## src/rtl/hazard_unit.sv

```systemverilog
// hazard_unit
// Hazard and forwarding controller for the in-order pipelined MIPS core.
// It keeps a scoreboard of in-flight register writers for the post-ID stages
// (index 0 = EX ... DEPTH-1 = WB). From that scoreboard and the instruction in
// ID it derives:
//   - the load-use stall,
//   - the branch flush,
//   - the per-operand forwarding selects.
// It also keeps saturating stall and flush performance counters.
//
// Ports:
//   clk, reset                 clock, synchronous active-high reset
//   id_*                       instruction currently in ID (sources, uses, dest)
//   branch_taken               redirect resolved at scoreboard index BRANCH_STAGE
//   stall                      hold PC and IF/ID, bubble into ID/EX
//   flush_if_id, flush_id_ex   clear the wrong-path pipeline registers
//   fwd_sel_rs, fwd_sel_rt     0 = regfile, k = post-ID pipeline register k
//   stall_cnt, flush_cnt       saturating performance counters
module hazard_unit #(
  parameter int DEPTH        = 3,
  parameter int REG_AW       = 5,
  parameter int LOAD_STAGE   = 2,
  parameter int BRANCH_STAGE = 0,
  parameter int CNT_W        = 16
) (
  input  logic              clk,
  input  logic              reset,
  input  logic              id_valid,
  input  logic [REG_AW-1:0] id_rs,
  input  logic [REG_AW-1:0] id_rt,
  input  logic              id_use_rs,
  input  logic              id_use_rt,
  input  logic              id_reg_write,
  input  logic [REG_AW-1:0] id_wr_addr,
  input  logic              id_is_load,
  input  logic              branch_taken,
  output logic              stall,
  output logic              flush_if_id,
  output logic              flush_id_ex,
  output logic [2:0]        fwd_sel_rs,
  output logic [2:0]        fwd_sel_rt,
  output logic [CNT_W-1:0]  stall_cnt,
  output logic [CNT_W-1:0]  flush_cnt
);

  localparam logic [CNT_W-1:0] CNT_MAX = {CNT_W{1'b1}};
  localparam logic [CNT_W-1:0] CNT_ONE = {{(CNT_W-1){1'b0}}, 1'b1};

  // Scoreboard: entry s describes the instruction now in post-ID stage s.
  logic [DEPTH-1:0]             v_r;
  logic [DEPTH-1:0]             ld_r;
  logic [DEPTH-1:0][REG_AW-1:0] addr_r;
  logic [CNT_W-1:0]             stall_cnt_r;
  logic [CNT_W-1:0]             flush_cnt_r;

  logic [3:0] look_rs_s;
  logic [3:0] look_rt_s;
  logic       hazard_s;
  logic       stall_s;

  // Returns {hazard, sel}. The scan runs oldest to youngest, so the last hit
  // (lowest s) wins. A load whose data is not yet available at s+1 is a hazard
  // and reports sel 0.
  function automatic logic [3:0] lookup(
    input logic                         en,
    input logic [REG_AW-1:0]            src,
    input logic [DEPTH-1:0]             v,
    input logic [DEPTH-1:0][REG_AW-1:0] a,
    input logic [DEPTH-1:0]             ld
  );
    logic [3:0] r;
    r = 4'd0;
    for (int s = DEPTH - 1; s >= 0; s--) begin
      if (en && v[s] && (a[s] == src)) begin
        if (ld[s] && ((s + 1) < LOAD_STAGE)) begin
          r = {1'b1, 3'd0};
        end else begin
          r = {1'b0, 3'(s + 1)};
        end
      end else begin
        r = r;
      end
    end
    return r;
  endfunction

  // Operand matching against the registered scoreboard.
  always_comb begin
    look_rs_s = lookup(id_valid & id_use_rs & (id_rs != '0), id_rs, v_r, addr_r, ld_r);
    look_rt_s = lookup(id_valid & id_use_rt & (id_rt != '0), id_rt, v_r, addr_r, ld_r);
    hazard_s  = look_rs_s[3] | look_rt_s[3];
    // A flush squashes the consumer anyway, so it overrides the stall.
    stall_s   = hazard_s & ~branch_taken & ~reset;
  end

  // Output drive: everything reads zero while reset is held.
  always_comb begin
    stall       = stall_s;
    flush_if_id = branch_taken & ~reset;
    flush_id_ex = branch_taken & ~reset;
    fwd_sel_rs  = reset ? 3'd0 : look_rs_s[2:0];
    fwd_sel_rt  = reset ? 3'd0 : look_rt_s[2:0];
    stall_cnt   = reset ? {CNT_W{1'b0}} : stall_cnt_r;
    flush_cnt   = reset ? {CNT_W{1'b0}} : flush_cnt_r;
  end

  // Scoreboard shift, wrong-path invalidation and saturating counters.
  always_ff @(posedge clk) begin
    if (reset) begin
      v_r         <= '0;
      ld_r        <= '0;
      addr_r      <= '0;
      stall_cnt_r <= {CNT_W{1'b0}};
      flush_cnt_r <= {CNT_W{1'b0}};
    end else begin
      for (int s = 1; s < DEPTH; s++) begin
        // Entries younger than the branch are on the wrong path.
        v_r[s]    <= v_r[s-1] & ~(branch_taken & ((s - 1) < BRANCH_STAGE));
        ld_r[s]   <= ld_r[s-1];
        addr_r[s] <= addr_r[s-1];
      end
      v_r[0]    <= id_valid & id_reg_write & (id_wr_addr != '0) & ~stall_s & ~branch_taken;
      ld_r[0]   <= id_is_load;
      addr_r[0] <= id_wr_addr;
      if (stall_s && (stall_cnt_r != CNT_MAX)) begin
        stall_cnt_r <= stall_cnt_r + CNT_ONE;
      end else begin
        stall_cnt_r <= stall_cnt_r;
      end
      if (branch_taken && (flush_cnt_r != CNT_MAX)) begin
        flush_cnt_r <= flush_cnt_r + CNT_ONE;
      end else begin
        flush_cnt_r <= flush_cnt_r;
      end
    end
  end

endmodule
```

## config.mk

```make
export PLATFORM = asap7
export DESIGN_NAME = hazard_unit
export DESIGN_NICKNAME = d
export VERILOG_FILES = /design/src/rtl/hazard_unit.sv
export SDC_FILE = /design/constraint.sdc
export NUM_CORES = 1
export LEC_CHECK = 0
export BUFFER_PORTS_ARGS = -buffer_cell BUFx2_ASAP7_75t_R
export CAP_MARGIN = 20
export CORE_MARGIN = 2
export CORE_UTILIZATION = 30
export CORNER = WC
export CTS_CLUSTER_SIZE = 16
export DETAILED_ROUTE_END_ITERATION = 8
export MAX_ROUTING_LAYER = M5
export SYNTH_ARGS = -nofsm -noshare
export SYNTH_HDL_FRONTEND = slang
export SYNTH_SLANG_ARGS = --single-unit
```

## constraint.sdc

```tcl
# times in ps, capacitances in fF
create_clock -name clk -period 1260 [get_ports clk]
set_clock_uncertainty 10 [all_clocks]
set_input_delay 252 -clock clk [delete_from_list [all_inputs] [get_ports clk]]
set_output_delay 252 -clock clk [all_outputs]
set_load 0.5 [all_outputs]
```

## Word-level counts from Yosys, hierarchy flattened

Cells that the tools add are included.

- Input bits: 23
- Logic and storage cells: 60
- Output and inout port bits: 41
- Register bits: 51

- Bitwise logic cells: 15
- Reduce and logical (&&, ||, !) cells: 17
- Add/sub/neg operators: 2
- Muxes and demuxes: 11
- Eq/ne operators: 8

Operator list:

| cell | number |
|---|---|
| $add A16 B1 Y16 const B | 2 |
| $mux W16 | 2 |
| $ne A16 B16 Y1 const B | 2 |
| $eq A5 B5 Y1 | 6 |
| $reduce_bool A5 Y1 | 3 |
| $logic_and A1 B1 Y1 | 14 |
| $mux W4 | 3 |
| $and A1 B1 Y1 | 11 |
| $mux W2 | 4 |
| $mux W3 | 2 |
| $not A1 Y1 | 3 |
| $or A1 B1 Y1 | 1 |

## Logic depth before layout (Yosys ltp)

Gate-level depths: netlist of run 1.

- Word-level depth: 13
- Mapped depth: 9
- Depth with buffers taken out: 7

## Worst setup path before layout of run 1

OpenSTA, ideal clock, no wires.

- Kind: input port to output port
- Start point: in id_rt[1]
- End point: out fwd_sel_rt[0]
- Data required time: 998.0 ps
- Cell stages on the path: 6
- Data arrival time: 498.4 ps
- Slack: 499.6 ps
- Buffers on the path: 0
- Path through: XNOR2x2 OR4x1 OR4x1 INVx1 AO21x1 AND3x1

- Cells in the longest elaborated chain, start to end: 8
- Elaborated cells on any way between the ends: 15
- Those cells by class: eq/ne (3); mux (4); bitwise (1); reduce/logical (7)

Ends and longest elaborated chain:

| what | line | text |
|---|---|---|
| start: declaration | 30 | `input logic [REG_AW-1:0] id_rt,` |
| $reduce_bool A5 Y1 | 90 | `look_rt_s = lookup(id_valid & id_use_rt & (id_rt != '0), id_rt, v_r, addr_r, ld_r);` |
| $and A1 B1 Y1 | 90 |  |
| $logic_and A1 B1 Y1 (2 in a row) | 74 | `if (en && v[s] && (a[s] == src)) begin` |
| $mux W2 (2 in a row) | 74 |  |
| $mux W4 * | 74 |  |
| $mux W3 * | 102 | `fwd_sel_rt = reset ? 3'd0 : look_rt_s[2:0];` |
| end: declaration | 41 | `output logic [2:0] fwd_sel_rt,` |

Every way passes the cells marked *; elsewhere a longest branch is shown, timed or not.

## Worst setup path after layout of run 1

- Start point: in id_rt[4]
- End point: out stall

- Cells in the longest elaborated chain, start to end: 8
- Elaborated cells on any way between the ends: 9
- Those cells by class: eq/ne (1); mux (1); bitwise (4); reduce/logical (3)

Ends and longest elaborated chain:

| what | line | text |
|---|---|---|
| $reduce_bool A5 Y1 | 90 |  |
| $and A1 B1 Y1 | 90 |  |
| $logic_and A1 B1 Y1 | 74 |  |
| $logic_and A1 B1 Y1 * | 74 |  |
| $mux W4 * | 74 |  |
| $or A1 B1 Y1 * | 91 | `hazard_s = look_rs_s[3] \| look_rt_s[3];` |
| $and A1 B1 Y1 * (2 in a row) | 93 | `stall_s = hazard_s & ~branch_taken & ~reset;` |
| end: declaration | 37 | `output logic stall,` |

Marked as above.

==> metrics.txt, run 1 <==
VDD IR max=0.0004638 V; Worst setup EP type=primary output; Req. time, crit path=998 ps; # diodes=0; flop-to-flop setup slack=roughly 700 ps; buffers and inverters on the worst path=3; Ports=64; All-Layer GR Usage=5.849%; commonest non-fill, non-tap cells in the layout=BUFx2 (63), NOR2x1 (52), DFFHQNx1 (51); first-pass GRT wire length=around 1.5 mm; Die X=15.93 um; total gr overflow=0; share of cells above drive strength 1=around 37%; postcts setup bufs=0; CTS tree=built; Fin Setup TNS=0 ps; DR pass1 iterations=2; maxcap violations=0; CP Data Arrival Time=between 600 and 700 ps; row cnt=43; CP max stage delay=between 80 and 90 ps; Lkg Pwr=608.6 nW; Vias=roughly 2,900; vias in the first global route=2,835; commonest non-fill, non-tap cell in the layout=BUFx2; Slew @ Worst Pin=~240 ps; Hold Fails Final Rpt=0; hold_ws=78.42 ps; pin count of the biggest net entering global routing=29; Final period util=between 70% and 80%; Die H=15.93 um; routability cong.=slightly below 0.6; fillers=~690; warnings from Yosys=1; Synth Register Bits=51; Post-CTS Resized=0; power density cells=around 1300 nW/um2; Core Region=about 140 um2; Post-Syn Area per Cell=0.1297 um2; CTS max path bufs=2; ys flop type=DFFHQNx1; final wirelength=928 um; RR Startpoint=stall_cnt_r[0]; status=complete, no violations; critical-path cell list=BUFx2 -> OR5x1 -> AND4x1 -> AND3x1 -> OAI21x1 -> INVx1 -> BUFx2; TritonCTS buffer count=5; clk sinks=between 50 and 60; Starting Density=31.08%; CP Class=input port to primary output; DIE AREA=253.6 um2; Routed M2 length=396 um; crit-path max FO=14; DRC=0; Reg clk slew, reported paths=about 40 ps; fin crit period=~900 ps; M3 wire len=402 um; H-tree levels=2; RSZ-0062 raised after global routing=false; Clock Latency Late Sink=86 ps; hold buffer count at cts=0; CP max-delay cell=OR5x1; M4 wire len=between 100 and 150 um; Power Total=0.06625 mW; CP Launch Type=input port; R2R cell count=6; fin. max-slew vios=0; Syn Inst Count=329; area grow syn2layout=15.03%; cell mode on critical path=BUFx2; crit path from=id_rt[4]; Setup-failing EPs final=0; Starting DRT DRC Count=24; Hold Crit Class=flop to flop; area of the mapped netlist=42.68 um2; DP HPWL=743.4 um; Fmax=1114 MHz; root buf cell=BUFx4; CP endpoint=stall; critical path's top delay family=simple AND/OR/NAND/NOR gates; Final ANT Viol Nets=0; Nets=slightly above 400; Avg Vias per Cell=6.222; worst r2r dst=stall_cnt_r[4]; synth unique cells=34; Slew HR=between 20% and 30%; WL per Instance=1.979 um; sequential share of the synthesized area=34.85%; I/O Buffers=61; Post-synth ARST share=0%; WP depth=7
[through the flow]
stage,instance area [um2],worst slack (ps),cells,utilization [%]
finish,49.09,362.2,469,35.75
global route,49.09,340.9,469,35.75
CTS,49.09,356.1,469,35.75
detailed placement,48.36,358.1,461,35.22
global placement,48.36,361.0,461,35.22
floorplan,42.72,499.6,330,-
[worst register-to-register path: cells and delay by family, from the launching register on]
kind             cells  stage delay [ps]
AO/OA/AOI/OAI        3              158
flip-flops           1              124
AND/OR/NAND/NOR      3              250
[how the worst min path moves through the flow]
| stage | start | to | slack [ps] | cells after the start |
|---|---|---|---|---|
| after floorplan | v_r[1] | v_r[2] | 71 | 1 |
| after global placement | stall_cnt_r[4] | stall_cnt_r[4] | 79 | 1 |
| after detailed placement | stall_cnt_r[4] | stall_cnt_r[4] | 78 | 1 |
| after CTS | stall_cnt_r[4] | stall_cnt_r[4] | 80 | 1 |
| after global routing | stall_cnt_r[4] | stall_cnt_r[4] | 82 | 1 |
| final | stall_cnt_r[4] | stall_cnt_r[4] | 78 | 1 |
[cells by family (layout without fill, tap and decap cells)]
| logic type | count (synthesis) | count (layout) | synth area share, % |
|---|---|---|---|
| xor+xnor | 37 | 37 | 13.94 |
| flops | 51 | 51 | 34.85 |
| compound gates | 41 | 41 | 10.86 |
| buf+inv | 45 | 98 | 6.252 |
| other cells | 1 | 2 | 0.1025 |
| simple gates | 154 | 154 | 33.99 |
[cells in the mapped netlist, drive strengths merged, types with 8 or more instances]
cell	number	area (um2)
XNOR2	20	3.222
OR5	8	0.9331
OR4	18	1.837
BUF	18	1.487
OAI21	12	1.400
AND4	11	1.123
DFFHQN	51	14.87
XOR2	17	2.726
OR3	10	0.8748
NAND2	10	0.8748
INV	27	1.181
AND3	19	1.720
NOR2	52	4.549
AND2	18	1.575
AO21	13	1.152
[sequential cells by signal (all words and copies together) (netlist names)]
name and count:
flush_cnt_r 16, stall_cnt_r 16, v_r 3, ld_r 1
addr_r 15
[layout make-up]
type / count / area, um2 / share of cell area (%)
clock inverter: 2 / 0.1458 / 0.2970
sequential: 51 / 14.87 / 30.29
clock buffer: 6 / 0.5832 / 1.188
timing repair buffer: 63 / 4.607 / 9.385
tie: 2 / 0.08748 / 0.1782
tap: 86 / 2.508 / 5.108
multi-input combinational: 232 / 25.09 / 51.11
inverter: 27 / 1.196 / 2.435
[report_power, final]
| part | switching [mW] | total [mW] | leakage (nW) | internal (mW) |
|---|---|---|---|---|
| logic | 0.00370 | 0.00848 | 465 | 0.00431 |
| clock network | 0.0119 | 0.0187 | 11.3 | 0.00678 |
| registers | 0.000876 | 0.0391 | 132 | 0.0381 |
| total | 0.0165 | 0.0663 | 609 | 0.0492 |
[per-layer routing]
metal / part of all wire (%) / vias to the layer above / track usage [%]
M6: 0 / 0 / -
M3: 43 / 117 / 8.114
M2: 43 / 1556 / 10.35
M5: 2.9 / 0 / 1.073
M7: 0 / - / -
M1: - / 1213 / -
M4: 11 / 32 / 2.471
No activity file was read; power rests on OpenSTA's default activity.
==> inputs of run 2 (changes only) <==
- ABC_AREA: not set -> 1
- clock period: 1260 -> 790 ps (I/O delays scaled with it)
==> run 2 against run 1 <==
Final cell count is 22% higher. Sequential cell count is the same. Register-to-register slack worse by 460 ps. Clock power grew 120%. Largest cell class unchanged. Largest power group unchanged.
==> metrics.txt, run 2 <==
CP Class=flop to primary output; DRC=0; warnings from Yosys=1; Avg Vias per Cell=5.928; Final period util=78.17%; Nets=498; Starting Density=30.98%; ys flop type=DFFHQNx1; fin crit period=617.5 ps; Clock Latency Late Sink=between 80 and 90 ps; clk sinks=51; area leader, netlist=DFFHQNx1; area grow syn2layout=12.96%; area of the mapped netlist=53.12 um2; total gr overflow=0; Syn Inst Count=approximately 420; first-pass GRT wire length=1.686 mm; Synth Register Bits=51; crit-path max FO=3; post-route insts no fill=572; VDD IR max=0.0006781 V; flop-to-flop setup slack=239 ps; Setup-failing EPs final=0; Die X=17.31 um; sequential share of the synthesized area=28.00%; commonest non-fill, non-tap cells in the layout=NOR2x1 (77), BUFx2 (64), DFFHQNx1 (51); Reg clk slew, reported paths=45 ps; root buf cell=BUFx4; DR pass1 iterations=2; Post-Syn Area per Cell=0.1256 um2; hold_ws=78.26 ps; power density cells=about 2000 nW/um2; placed inst area=58.86 um2; final core utilization=34.99%; Slew HR=15.60%; hold buffer count at cts=0; I/O Buffers=61; status=complete, no violations; WL per Instance=1.853 um; Worst setup EP type=primary output; Slew @ Worst Pin=around 270 ps; Ports=64; # diodes=0; final setup margin=roughly 170 ps; Commonest cells post-synth=NOR2x1 (77), DFFHQNx1 (51), INVx1 (51); Synth area leaders=DFFHQNx1 (28%), NOR2x1 (13%), OAI21x1 (6.4%); RSZ-0062 raised after global routing=false; share of the synthesized area in the top cell type=28.00%; maxcap violations=0; Hold Fails Final Rpt=0; Req. time, crit path=622 ps; synth unique cells=32; Non-Filler Cell Area, Final=between 50 and 60 um2; Post-CTS Resized=0; Final ANT Viol Nets=0; Power Total=approximately 0.12 mW; Vias=3,391; TritonCTS buffer count=5; routability cong.=~0.6; DP HPWL=859.5 um; pin count of the biggest net entering global routing=37; fin. max-slew vios=0; All-Layer GR Usage=under 10%; Core Region=171.5 um2; Lkg Pwr=698.6 nW; Fin Setup TNS=0 ps; Post-synth ARST share=0%; dpl ws=178.5 ps; CP Data Arrival Time=roughly 450 ps; Largest regs=flush_cnt_r (16), stall_cnt_r (16), addr_r (15); vias in the first global route=around 3,300; CP Launch Type=flop; H-tree levels=2; share of cells above drive strength 1=between 30% and 40%; CTS max path bufs=2; postcts setup bufs=0; final wirelength=about 1.1 mm; count leader, synth=NOR2x1; Fmax=1619 MHz; commonest non-fill, non-tap cell in the layout=NOR2x1; Hold Crit Class=flop to flop; DIE AREA=299.5 um2; Die H=17.31 um; Inst Count DP=564; row cnt=48; CTS tree=built; Starting DRT DRC Count=39
run 2: critical path, cell delays in order, from the launching register on:
cell and delay [ps]:
DFFHQNx1 105, XNOR2x2 67, NOR2x1 20, AND4x1 42, AND2x2 32, INVx1 11
AO21x1 30, AND2x2 29, BUFx2 27
run 2: report_power, final:
group / switching [mW] / internal (mW)
Sequential: 0.00145 / 0.0607
Clock: 0.0210 / 0.0207
Combinational: 0.00807 / 0.00775
Total: 0.0305 / 0.0891
run 2: worst paths after layout:
check                    end  cells past startpoint           start
max            fwd_sel_rs[0]                      8       addr_r[8]
min           flush_cnt_r[7]                      1  flush_cnt_r[7]
max reg2reg  stall_cnt_r[13]                      7  stall_cnt_r[0]
min reg2reg   flush_cnt_r[7]                      1  flush_cnt_r[7]
run 2: layer usage:
layer | global-route usage, % | wire (um) | up-vias
M7 | - | 0 | -
M6 | - | 0 | 0
M5 | 1.640 | 57 | 0
M4 | 2.122 | 80 | 43
M3 | 8.413 | 491 | 105
M2 | 9.135 | 430 | 1816
M1 | - | - | 1427
run 2: cell families (layout without fill, tap and decap cells):
kind of cell	after synthesis	after routing	share of synthesized area (%)
AO/OA/AOI/OAI	68	68	14.91
XOR/XNOR	39	39	11.78
buffers and inverters	73	125	7.960
flip-flops	51	51	28.00
other	1	2	0.08235
AND/OR/NAND/NOR	191	191	37.28
run 2: layout make-up:
type                    count  area (um2)
well taps                  96       2.799
tie cells                   2     0.08748
fillers                   850       111.5
inverters                  52       2.304
clock inverters             1      0.1166
multi-input cells         298       33.97
clock buffers               7       1.021
flip-flops and latches     51       14.87
repair buffers             65       4.826
==> inputs of run 3 (changes only) <==
- ABC_AREA: 1 -> 0
- clock period: 790 -> 500 ps (I/O delays scaled with it)
==> run 3 against run 2 <==
The flow now finishes with violations (setup timing). Sequential share of layout area is 3.0 points higher. Clock power is 28% higher. Core utilization is 4.0 points higher. Die area is 15% lower. Critical path depth is 2 lower. Global-route usage is 0.41 points higher. Largest cell class unchanged.
==> metrics.txt, run 3 (synthesized netlist as in run 1, its figures left out) <==
root buf cell=BUFx4; hold_ws=24.68 ps; power density cells=3274 nW/um2; M3 GRT Util=8.669%; pin count of the biggest net entering global routing=22; CP Data Arrival Time=471 ps; placed inst area=a little over 50 um2; hold buffer count at cts=0; CP endpoint=fwd_sel_rs[0]; gr busiest metal=M2; flop-to-flop setup slack=13 ps; post-route insts no fill=520; CP Launch Type=flop; first-pass GRT wire length=approximately 1.5 mm; area grow syn2layout=25.52%; Avg Vias per Cell=6.173; commonest non-fill, non-tap cell in the layout=BUFx2; Nets=456; DP HPWL=771.4 um; Clk pwr share=between 30% and 40%; Die H=about 16 um; VDD IR max=between 0.001 and 0.0015 V; row cnt=43; Reg clk slew, reported paths=49 ps; status=complete, but fails checks; DIE AREA=~250 um2; Req. time, crit path=390 ps; Fin Setup TNS=-388.4 ps; TritonCTS buffer count=5; cell mode on critical path=OR4x1; I/O Buffers=61; Non-Filler Cell Area, Final=53.57 um2; GR Util M2=10.45%; final core utilization=39.01%; Hold Crit Class=input port to flop; Die X=about 16 um; Power Total=0.1754 mW; Hold Fails Final Rpt=0; # diodes=0; CTS tree=built; Slew HR=between 60% and 70%; share of cells above drive strength 1=44.47%; Slew @ Worst Pin=103.9 ps; commonest non-fill, non-tap cells in the layout=BUFx2 (101), NOR2x1 (52), DFFHQNx1 (51); dpl ws=-26.76 ps; Worst setup EP type=primary output; crit-path max FO=3; Clock Latency Late Sink=87 ps; internal power=0.1272 mW; combinational power share=14.0%; clk sinks=a little over 50; sw frac=27.09%; Inst Count DP=just over 500; WL per Instance=1.862 um; worst r2r dst=stall_cnt_r[12]; All-Layer GR Usage=under 10%; total gr overflow=0; CP max stage delay=105 ps; Final ANT Viol Nets=0; GR Util M4=2.266%; Final period util=116.2%; failing checks=setup timing; Starting DRT DRC Count=66; Starting Density=31.08%; final wirelength=968 um; fin. max-slew vios=0; H-tree levels=2; Setup-failing EPs final=5; vias in the first global route=3,067; DR pass1 iterations=2; Core Region=137.3 um2; CTS max path bufs=2; crit path from=addr_r[5]; Lkg Pwr=698.7 nW; CP max-delay cell=DFFHQNx1; RSZ-0062 raised after global routing=true; routability cong.=0.5813; critical-path cell list=XNOR2x2 -> OR4x1 -> OR4x1 -> AO22x1 -> AND3x1 -> BUFx3; Fmax=1722 MHz; CP Class=flop to primary output; Largest regs=flush_cnt_r (16), stall_cnt_r (16), addr_r (15); Vias=3,210; Switch Pwr=0.04750 mW; final setup margin=-80.86 ps; maxcap violations=0; Sequential Power Share=55.6%; RR Startpoint=stall_cnt_r[3]; DRC=0; R2R cell count=6; Ports=64; fin crit period=580.9 ps
run 3: worst min path at each step:
| stage | start | cells after the start | to |
|---|---|---|---|
| global route | id_is_load | 2 | ld_r[0] |
| finish | id_is_load | 2 | ld_r[0] |
| global placement | v_r[1] | 1 | v_r[2] |
| detailed placement | v_r[1] | 1 | v_r[2] |
| CTS | id_is_load | 2 | ld_r[0] |
| floorplan | v_r[1] | 1 | v_r[2] |
run 3: critical path, delay by kind of cell (launching register included):
family,cells,cell delay [ps]
xor+xnor,1,62
simple gates,3,147
compound gates,1,41
buf+inv,1,28
flops,1,105
run 3: area by class of cell:
cell class	count	area, um2
fillers	678	83.73
multi-input cells	232	25.22
flip-flops and latches	51	14.87
repair buffers	114	8.617
well taps	86	2.508
inverters	27	1.196
clock inverters	3	0.5540
clock buffers	5	0.5103
tie cells	2	0.08748
run 3: power groups by stage:
stage | sequential (mW) | combinational, mW | clock, mW
5_1_grt | 0.0977 | 0.0260 | 0.0576
2_1_floorplan | 0.102 | 0.0156 | 0
3_5_place_dp | 0.102 | 0.0236 | 0
3_3_place_gp | 0.102 | 0.0235 | 0
6_report | 0.0975 | 0.0246 | 0.0533
4_1_cts | 0.0976 | 0.0242 | 0.0548
run 3: timing repair:
item                                   CTS  global route
resized for setup                        7             8
pin swaps                               11             8
setup buffers                            4             7
setup endpoints to repair                5            14
endpoints found under the hold margin    0             0
run 3: per-layer routing:
| layer | wire [um] | part of all wire (%) |
|---|---|---|
| M5 | 44 | 4.5 |
| M7 | 0 | 0 |
| M3 | 428 | 44 |
| M4 | 101 | 10 |
| M2 | 394 | 41 |
| M6 | 0 | 0 |
